**src/rtl/img_pkg.sv**
```systemverilog
// Shared frame-buffer definitions: image geometry, reply codes and
// the state type of the UART upload controller.
package img_pkg;

    localparam int unsigned IMG_W  = 640;
    localparam int unsigned IMG_H  = 480;
    localparam int unsigned NPIX   = IMG_W * IMG_H;
    localparam int unsigned ADDR_W = 19;

    localparam logic [7:0] ACK = 8'h06;
    localparam logic [7:0] NAK = 8'h15;

    typedef enum logic [1:0] {
        ST_IDLE,
        ST_SYNC1,
        ST_LOAD,
        ST_REPLY
    } loader_state_t;

endpackage

```
**src/rtl/uart_frame_loader.sv**
```systemverilog
// UART upload controller: waits for a two-byte sync header, writes one
// frame of pixels to sequential buffer addresses, then replies ACK, or
// NAK if the pixel stream goes quiet for too long.
module uart_frame_loader #(
    parameter int unsigned IMG_W       = img_pkg::IMG_W,
    parameter int unsigned IMG_H       = img_pkg::IMG_H,
    parameter logic [7:0]  SYNC0       = 8'hA5,
    parameter logic [7:0]  SYNC1       = 8'h5A,
    parameter int unsigned TIMEOUT_CYC = 1_000_000
) (
    input  logic        clk,
    input  logic        rst,
    input  logic [7:0]  rx_data,
    input  logic        rx_valid,
    input  logic        abort,
    input  logic        tx_ready,
    output logic [7:0]  tx_data,
    output logic        tx_valid,
    output logic        buf_we,
    output logic [18:0] buf_addr,
    output logic [7:0]  buf_data,
    output logic        busy,
    output logic        frame_done,
    output logic        timeout_err
);
    import img_pkg::*;

    localparam int unsigned FRAME_PIX = IMG_W * IMG_H;
    localparam int unsigned IDLE_W    = (TIMEOUT_CYC > 1) ? $clog2(TIMEOUT_CYC) : 1;
    localparam logic [ADDR_W-1:0] LAST_ADDR = ADDR_W'(FRAME_PIX - 1);
    localparam logic [IDLE_W-1:0] TO_LAST   = IDLE_W'(TIMEOUT_CYC - 1);

    loader_state_t     state, state_next;
    logic [ADDR_W-1:0] pixel_cnt, pixel_next;
    logic [IDLE_W-1:0] idle_cnt, idle_next;
    logic              wr_pix;
    logic              last_pix;
    logic              tmo_fire;
    logic [7:0]        reply_next;

    // Next-state decode plus the per-cycle write/done/timeout events.
    always_comb begin
        state_next = state;
        pixel_next = pixel_cnt;
        idle_next  = '0;
        wr_pix     = 1'b0;
        last_pix   = 1'b0;
        tmo_fire   = 1'b0;
        reply_next = tx_data;

        case (state)
            ST_IDLE: begin
                if (rx_valid && rx_data == SYNC0) begin
                    state_next = ST_SYNC1;
                end
            end

            ST_SYNC1: begin
                if (rx_valid) begin
                    if (rx_data == SYNC1) begin
                        state_next = ST_LOAD;
                        pixel_next = '0;
                    end else if (rx_data != SYNC0) begin
                        state_next = ST_IDLE;
                    end
                end
            end

            ST_LOAD: begin
                // A byte arriving on the terminal idle count still wins.
                if (rx_valid) begin
                    wr_pix     = 1'b1;
                    pixel_next = pixel_cnt + 1'b1;
                    if (pixel_cnt == LAST_ADDR) begin
                        last_pix   = 1'b1;
                        reply_next = ACK;
                        state_next = ST_REPLY;
                    end
                end else if (idle_cnt == TO_LAST) begin
                    tmo_fire   = 1'b1;
                    reply_next = NAK;
                    state_next = ST_REPLY;
                end else begin
                    idle_next = idle_cnt + 1'b1;
                end
            end

            ST_REPLY: begin
                if (tx_valid && tx_ready) begin
                    state_next = ST_IDLE;
                end
            end

            default: state_next = ST_IDLE;
        endcase

        // Abort overrides everything decoded above, including a byte
        // arriving in the same cycle.
        if (abort) begin
            state_next = ST_IDLE;
            pixel_next = pixel_cnt;
            idle_next  = '0;
            wr_pix     = 1'b0;
            last_pix   = 1'b0;
            tmo_fire   = 1'b0;
            reply_next = tx_data;
        end
    end

    // State, counters and all registered outputs.
    always_ff @(posedge clk) begin
        if (rst) begin
            state       <= ST_IDLE;
            pixel_cnt   <= '0;
            idle_cnt    <= '0;
            tx_data     <= '0;
            tx_valid    <= 1'b0;
            buf_we      <= 1'b0;
            buf_addr    <= '0;
            buf_data    <= '0;
            busy        <= 1'b0;
            frame_done  <= 1'b0;
            timeout_err <= 1'b0;
        end else begin
            state       <= state_next;
            pixel_cnt   <= pixel_next;
            idle_cnt    <= idle_next;
            tx_data     <= reply_next;
            // tx_valid trails REPLY entry by a cycle, so it rises one cycle
            // after frame_done / timeout_err and drops on the handshake.
            tx_valid    <= (state == ST_REPLY) && (state_next == ST_REPLY);
            buf_we      <= wr_pix;
            busy        <= (state_next != ST_IDLE);
            frame_done  <= last_pix;
            timeout_err <= tmo_fire;
            if (wr_pix) begin
                buf_addr <= pixel_cnt;
                buf_data <= rx_data;
            end
        end
    end

endmodule

```
**config.mk**
```make
export PLATFORM = asap7
export DESIGN_NAME = uart_frame_loader
export DESIGN_NICKNAME = d
export VERILOG_FILES = /design/src/rtl/img_pkg.sv /design/src/rtl/uart_frame_loader.sv
export SDC_FILE = /design/constraint.sdc
export NUM_CORES = 1
export LEC_CHECK = 0
export CAP_MARGIN = 20
export CELL_PAD_IN_SITES_DETAIL_PLACEMENT = 0
export CELL_PAD_IN_SITES_GLOBAL_PLACEMENT = 1
export CORE_MARGIN = 1
export CORE_UTILIZATION = 44
export CORNER = WC
export DETAILED_ROUTE_END_ITERATION = 16
export DONT_BUFFER_PORTS = 1
export PLACE_DENSITY = 0.84
export SETUP_SLACK_MARGIN = 20.0
export SLEW_MARGIN = 10
export SYNTH_ARGS = -nofsm -noshare
export SYNTH_HDL_FRONTEND = slang
export SYNTH_SLANG_ARGS = --single-unit
```
**constraint.sdc**
```tcl
# times in ps, capacitances in fF
create_clock -name clk -period 480 [get_ports clk]
set_input_delay 24 -clock clk [delete_from_list [all_inputs] [get_ports clk]]
set_output_delay 24 -clock clk [all_outputs]
set_load 0.5 [all_outputs]
```
# Word-level counts from Yosys, hierarchy flattened
# Index checks and enable logic that the tools add are counted.
[word_totals] input_bits=13 word_cells=63 ff_bits=81
[op_classes] n_bitwise=3 n_mux=22 addsub=2 n_eq_ne=13 reduce_logical=12
[op_table] operator="19-bit two-way mux" count=3
[op_table] operator="19-bit case mux with 2 select lines" count=1
[op_table] operator="8-bit two-way mux" count=3
[op_table] operator="20-bit by 1-bit adder with 20-bit output, second input constant" count=1
[op_table] operator="20-bit equality test, second input constant" count=1
[op_table] operator="19-bit by 1-bit adder with 19-bit output, second input constant" count=1
[op_table] operator="19-bit equality test, second input constant" count=1
[op_table] operator="2-bit two-way mux" count=9
[op_table] operator="8-bit by 7-bit equality test with 1-bit output, second input constant" count=1
[op_table] operator="8-bit equality test, second input constant" count=1
[op_table] operator="8-bit inequality test, second input constant" count=1
[op_table] operator="2-bit case mux with 4 select lines" count=1
[op_table] operator="4-bit OR reduction" count=2
[op_table] operator="2-bit equality test, second input constant" count=3
[op_table] operator="2-bit inequality test, second input constant" count=3
[op_table] operator="2-bit nonzero test" count=3
[op_table] operator="1-bit two-way mux" count=5
[op_table] operator="5-bit AND reduction" count=1
[op_table] operator="5-bit OR reduction" count=1
[op_table] operator="4-bit AND reduction" count=1
[op_table] operator="1-bit logical AND" count=3
[op_table] operator="1-bit NOT" count=3
[op_table] operator="2-bit by 1-bit equality test with 1-bit output, second input constant" count=1
[op_table] operator="2-bit zero test" count=1
[op_table] operator="2-bit by 1-bit inequality test with 1-bit output, second input constant" count=1

# Longest topological paths before layout
# Gate-level depths: netlist of the first run.
[depth] word_depth=8 mapped_depth=8 mapped_depth_nobuf=6

# Worst setup path after synthesis of the first run
# Ideal clock, no wire load.
[synth_path] path_type="reg2reg" from="reg idle_cnt[0]" to="reg idle_cnt[19]" stages_incl_launch_ff=7 setup_ps=27.6 arrival_ps=511.6 t_required_ps=452.4 synth_period_minus_slack_ps=539.2 setup_slack_ps=-59.2 path_cell_list="DFFHQNx1 OR5x2 OR5x2 OR5x1 OR4x1 XNOR2x1 AND2x4"
[synth_between] elab_chain_cells=2
[synth_rtl] element="from (decl)" line_no="uart_frame_loader.sv:35" source="logic [IDLE_W-1:0] idle_cnt, idle_next;"
[synth_rtl] element="from (signal assigned)" line_no="uart_frame_loader.sv:127" source="idle_cnt <= idle_next;"
[synth_rtl] element="branches (longest 2 deep; another with 20-bit by 1-bit adder with 20-bit output)"
# Parallel ways; which one is timed is not known.
# A chain may end at the register's enable or synchronous reset.

# Final worst setup path of the first run
[layout_path] from="reg idle_cnt[3]" to="reg idle_cnt[19]"
# The elaborated chain is that of the path after synthesis.

==> results.yml, run 1 <==
timing:
  tightestPinTransition_ps: 118
  fin_crit_ps: 493
  worst_slack_ps: -12.6
  slew_headroom_pct: 63.1
  rsz0062_at_grt: "yes"
  setup_viol: 4
  whs_ps: 6.04
  fin_skew_ps: 6.84
  hold_viol_final: 0
  drv_slew: 0
  fin_crit_sh_pct: 103
  max_freq_mhz: 2030
synthesis:
  seq_area_frac_synth_pct: 42.8
  ys_ff_latch: 76
  syn_inst: 418
  yosys_warnings: 1
  ys.flop_type: "DFFHQNx1"
  syn-cell-area_sq_um: 51.8
  syn_avg_cell_area_sq_um: 0.124
  async_reset_ff_share_pct: 0
  ys_types: 29
finish:
  regArea_sq_um: 22.2
  mostFrequentLayoutCells: "76 x DFFHQNx1, 63 x BUFx2, 57 x INVx1"
  synthToLayoutAreaGrowth_pct: 10.4
  layout_commonest_cell: "DFFHQNx1"
  drive_gt1_share_pct: 34.4
  antenna_cells: 0
  finalNonFillerCells: 526
  num-fill-cells: 611
  fin_util_pct: 50.3
  nets: 457
  multi_input_area_sq_um: 23.3
global_route:
  gr-total-overflow: 0
  grt_pass1_vias: 3332
  grt_max_degree: 25
  grt_pass1_wl_um: 1490
  track_usage_pct: 6.87
clock_network:
  cts.sinks: 76
  tritoncts: "built"
  h-tree-depth: 3
  clock_latency_ps: 92
  root_buffer: "BUFx4"
  clk_pin_slew_worst_paths_ps: 36
  cts_buffers: 9
  clockBufferDepth: 2
placed_design:
  gp_congestion: 0.529
  dp_cells: 480
  dp_hpwl_um: 655
  pre_cts_slack_ps: -19.9
  portBuffers: 0
pwr:
  p_sw_share_pct: 20.3
  p_int_mw: 0.208
  clkPwrFrac_pct: 41.4
  power_frac_seq_pct: 56.0
  peakVddDrop_v: 0.00444
  switchingPower_mw: 0.0532
  p_leak_nw: 758
  finalPower_mw: 0.262
  powerDensity_mw_per_mm2: 4580
  comb_power_share_pct: 2.5
hold_path:
  worstHoldStart: "rst"
  worstHoldEndpoint: "pixel_cnt[15]$_SDFFE_PP0P_"
  hold_class: "in -> reg"
  holdPathStages: 4
worst_setup_path:
  reg2regPathDepth: 6
  crit_type: "reg -> reg"
  r2r-end: "idle_cnt[19]$_SDFF_PP0_"
  cp_common_cell: "OR5x2"
  crit_chain: "OR5x2, OR5x2, OR5x1, OR4x1, XNOR2x1, AND2x4"
  critPathLaunchType: "register"
  critPathArrivalTime_ps: 566
  path_max_fanout: 4
  timing.rr.start: "idle_cnt[3]$_SDFF_PP0_"
  crit_slowest_cell: "OR5x2"
  reg2reg_slack_ps: -13
  slowest_delay_ps: 90
  cp-end-kind: "register"
  required_ps: 553
route:
  first_pass_iters: 3
  wl_um: 910
  m3WireLength_um: 450
  drc: 0
  vias_per_cell: 6.72
  m2Wirelength_um: 351
  drtIter0Drc: 92
  wl_m4_um: 71
  avgRoutedWirePerCell_um: 1.73
  vias: 3535
  ant_nets: 0
floorplan:
  core_area_sq_um: 114
  ios: 53
  die_area_sq_um: 165
  die_w_um: 12.9
  fp-row-count: 39
  die_h_um: 12.9
  initial_core_util_pct: 45.6
flow_run:
  maxCapViolCount: 0
status:
  violations: "setup timing"
  status: "complete, but fails checks"
-- critical path, delay by kind of cell, from the launching register on --
family / cells / cell delay [ps]
xor+xnor: 1 / 23
simple gates: 5 / 368
flops: 1 / 84
-- metal layers --
layer	GRT usage (%)	part of all wire [%]	vias up
M4	3.09	7.8	51
M6	0	0	0
M1	-	-	1413
M3	13.9	49	154
M5	1.62	4.0	0
M2	14.9	39	1917
M7	0	0	-
-- layout make-up --
cell class              count  area share [%]
tie cells                   4           0.306
flip-flops and latches     76            38.7
multi-input cells         230            40.7
repair buffers             66            8.51
inverters                  57            4.36
well taps                  78            3.97
clock inverters             2           0.255
clock buffers              13            3.21
-- power by group through the flow --
stage | logic, mW | clock network (mW) | registers [mW]
after floorplan | 0.00433 | 0 | 0.153
after global placement | 0.00374 | 0 | 0.153
after detailed placement | 0.00376 | 0 | 0.153
after CTS | 0.00608 | 0.109 | 0.147
after global routing | 0.00709 | 0.114 | 0.147
final | 0.00669 | 0.109 | 0.147
-- kinds of logic (layout without fill, tap and decap cells) --
kind of cell,Yosys count,in the layout,share of synthesized area [%]
and+or+nand+nor,136,136,24.2
buffers and inverters,111,138,12.4
AOI/OAI and AO/OA,85,85,17.7
DFF,76,76,42.8
xor gates and xnor gates,9,9,2.84
other,1,4,0.0844
-- how the worst max path moves through the flow --
| stage | startpoint | endpoint | slack, ps | cells past startpoint |
|---|---|---|---|---|
| 2_1_floorplan | idle_cnt[1]$_SDFF_PP0_ | idle_cnt[19]$_SDFF_PP0_ | -57 | 6 |
| 3_3_place_gp | idle_cnt[3]$_SDFF_PP0_ | idle_cnt[15]$_SDFF_PP0_ | -13 | 7 |
| 3_5_place_dp | idle_cnt[3]$_SDFF_PP0_ | idle_cnt[15]$_SDFF_PP0_ | -20 | 7 |
| 4_1_cts | idle_cnt[3]$_SDFF_PP0_ | idle_cnt[19]$_SDFF_PP0_ | -14 | 6 |
| 5_1_grt | idle_cnt[3]$_SDFF_PP0_ | idle_cnt[19]$_SDFF_PP0_ | -24 | 6 |
| 6_report | idle_cnt[3]$_SDFF_PP0_ | idle_cnt[19]$_SDFF_PP0_ | -13 | 6 |
-- Yosys cell counts (all sizes together), types with 4 or more instances --
cell type / number / share of area, %
DFFHQN: 76 / 43
INV: 57 / 4.8
BUF: 54 / 7.6
NAND2: 33 / 5.6
AND3: 32 / 5.4
OA211: 32 / 7.2
AO21: 28 / 4.7
OR3: 16 / 2.7
AND2: 15 / 2.6
OAI21: 15 / 3.4
OR2: 10 / 1.8
OR4: 9 / 1.8
AND4: 7 / 1.4
XNOR2: 7 / 2.2
NOR2: 6 / 1.0
OR5: 5 / 1.2
OA21: 4 / 0.79
-- registers in the layout (all words and copies together) (netlist names), 2 cells and up --
register,count
buf_addr,19
buf_data,8
idle_cnt,20
pixel_cnt,19
state,2
tx_data,3
-- stage by stage --
stage,area (sq um),TNS [ps]
3_3_place_gp,52.9,-23.1
5_1_grt,57.2,-82.1
6_report,57.2,-29.8
4_1_cts,56.8,-37.0
3_5_place_dp,52.9,-36.8
2_1_floorplan,52.0,-158
-- timing repair --
item / 4_1_cts / 5_1_grt
hold endpoints to repair: 20 / 6
pin swaps: 3 / 3
hold buffers: 24 / 5
endpoints found under the setup margin: 7 / 10
resized for setup: 1 / 2
setup buffers: 2 / 0
No activity file was read; power rests on OpenSTA's default activity.
==> inputs of run 2 (changes only) <==
--- a/config.mk
+++ b/config.mk
@@ -8,7 +8,7 @@
 export CAP_MARGIN = 20
 export CELL_PAD_IN_SITES_DETAIL_PLACEMENT = 0
 export CELL_PAD_IN_SITES_GLOBAL_PLACEMENT = 1
-export CORE_MARGIN = 1
+export CORE_MARGIN = 2.5
 export CORE_UTILIZATION = 44
 export CORNER = WC
 export DETAILED_ROUTE_END_ITERATION = 16
==> results.yml, run 2 (synthesis results as in run 1) <==
status:
  status: "complete, but fails checks"
  violations: "setup timing"
timing:
  max_freq_mhz: 2030
  drv_slew: 0
  finalSetupTns_ps: -25.1
  setup_viol: 3
  rsz0062_at_grt: "yes"
  worst_slack_ps: -12.7
  fin_skew_ps: 6.66
  slew_headroom_pct: 41.0
  tightestPinTransition_ps: 189
  fin_crit_ps: 493
  fin_crit_sh_pct: 103
  hold_viol_final: 0
worst_setup_path:
  path_max_fanout: 4
  critPathArrivalTime_ps: 572
  critPathLaunchType: "register"
  required_ps: 559
  cp-end-kind: "register"
  crit_type: "reg -> reg"
clock_network:
  clockBufferDepth: 2
  root_buffer: "BUFx4"
  cts.sinks: 76
  tritoncts: "built"
  h-tree-depth: 3
  clk_pin_slew_worst_paths_ps: 37
  clock_latency_ps: 93
  cts_buffers: 9
global_route:
  gr-total-overflow: 0
  track_usage_pct: 4.79
  grt_pass1_wl_um: 1560
  grt_pass1_vias: 3199
  grt_max_degree: 21
placed_design:
  placed_area_sq_um: 52.8
  gp_congestion: 0.522
  portBuffers: 0
  dp_hpwl_um: 732
route:
  drc: 0
  first_pass_iters: 4
  avgRoutedWirePerCell_um: 1.87
  wl_um: 986
  drtIter0Drc: 131
  vias_per_cell: 6.52
  ant_nets: 0
  vias: 3444
finish:
  num-fill-cells: 581
  nets: 458
  top_regs: "idle_cnt (20), buf_addr (19), pixel_cnt (19)"
  regArea_sq_um: 22.2
  synthToLayoutAreaGrowth_pct: 10.6
  largest_reg_flops: 20
  drive_gt1_share_pct: 34.7
  multi_input_area_sq_um: 23.3
  antenna_cells: 0
  mostFrequentLayoutCells: "76 x DFFHQNx1, 65 x BUFx2, 57 x INVx1"
  layout_commonest_cell: "DFFHQNx1"
  largest_register: "idle_cnt"
  final_area_sq_um: 57.3
floorplan:
  die_w_um: 15.9
  die_area_sq_um: 251
  die_h_um: 15.9
  initial_core_util_pct: 45.6
  ios: 53
  core_area_sq_um: 114
  fp-row-count: 39
pwr:
  peakVddDrop_v: 0.00294
  p_leak_nw: 761
  powerDensity_mw_per_mm2: 4570
hold_path:
  hold_class: "in -> reg"
flow_run:
  maxCapViolCount: 0
## run 2: area by class of cell
class,count,area share (%)
multi-input cells,230,40.6
flip-flops and latches,76,38.7
repair buffers,67,8.57
inverters,57,4.35
well taps,78,3.97
clock buffers,15,3.43
tie cells,4,0.305
clock inverters,1,0.127
## run 2: repair_timing
item                                   4_1_cts  5_1_grt
cloned                                       0        0
setup buffers                                1        7
endpoints found under the hold margin       22        0
gates resized for setup                      0        2
hold buffers                                25        0
pin swaps                                    4        4
setup endpoints to repair                    7       14
## run 2: stage by stage
step	hold slack [ps]	utilization [%]	std cells	total power, mW	worst slack (ps)
2_1_floorplan	55.5	-	421	0.157	-56.9
3_3_place_gp	17.0	46.4	479	0.157	-9.96
3_5_place_dp	18.3	46.4	479	0.157	-15.7
4_1_cts	0.186	49.9	521	0.263	-14.4
5_1_grt	0.828	50.4	528	0.268	-25.2
6_report	2.40	50.4	528	0.262	-12.7
## run 2: path summary, 6_finish.rpt
check | start | to | slack, ps | cells after the start
min reg2reg | tx_data[0]$_SDFFE_PP0P_ | tx_data[0]$_SDFFE_PP0P_ | 86 | 1
max | idle_cnt[3]$_SDFF_PP0_ | idle_cnt[19]$_SDFF_PP0_ | -13 | 6
max reg2reg | idle_cnt[3]$_SDFF_PP0_ | idle_cnt[19]$_SDFF_PP0_ | -13 | 6
min | tx_ready | state[1]$_SDFF_PP0_ | 2 | 4
## run 2: layer usage
layer / routed length, um / track usage [%] / vias to the layer above
M1: - / - / 1416
M7: 0 / 0 / -
M4: 83 / 2.34 / 55
M3: 473 / 9.24 / 170
M5: 59 / 1.80 / 0
M2: 369 / 10.0 / 1803
M6: 0 / 0 / 0
## run 2: worst max-delay path, cell delays in order (launching register included)
cell,delay (ps)
DFFHQNx1,86
OR5x2,91
OR5x2,89
OR5x1,88
OR4x1,70
XNOR2x1,25
AND2x4,31
## run 2: power breakdown
| part | switching [mW] | internal, mW | leakage, nW |
|---|---|---|---|
| Combinational | 0.00373 | 0.00199 | 534 |
| Sequential | 0.00000133 | 0.147 | 190 |
| Clock | 0.0484 | 0.0601 | 36.7 |
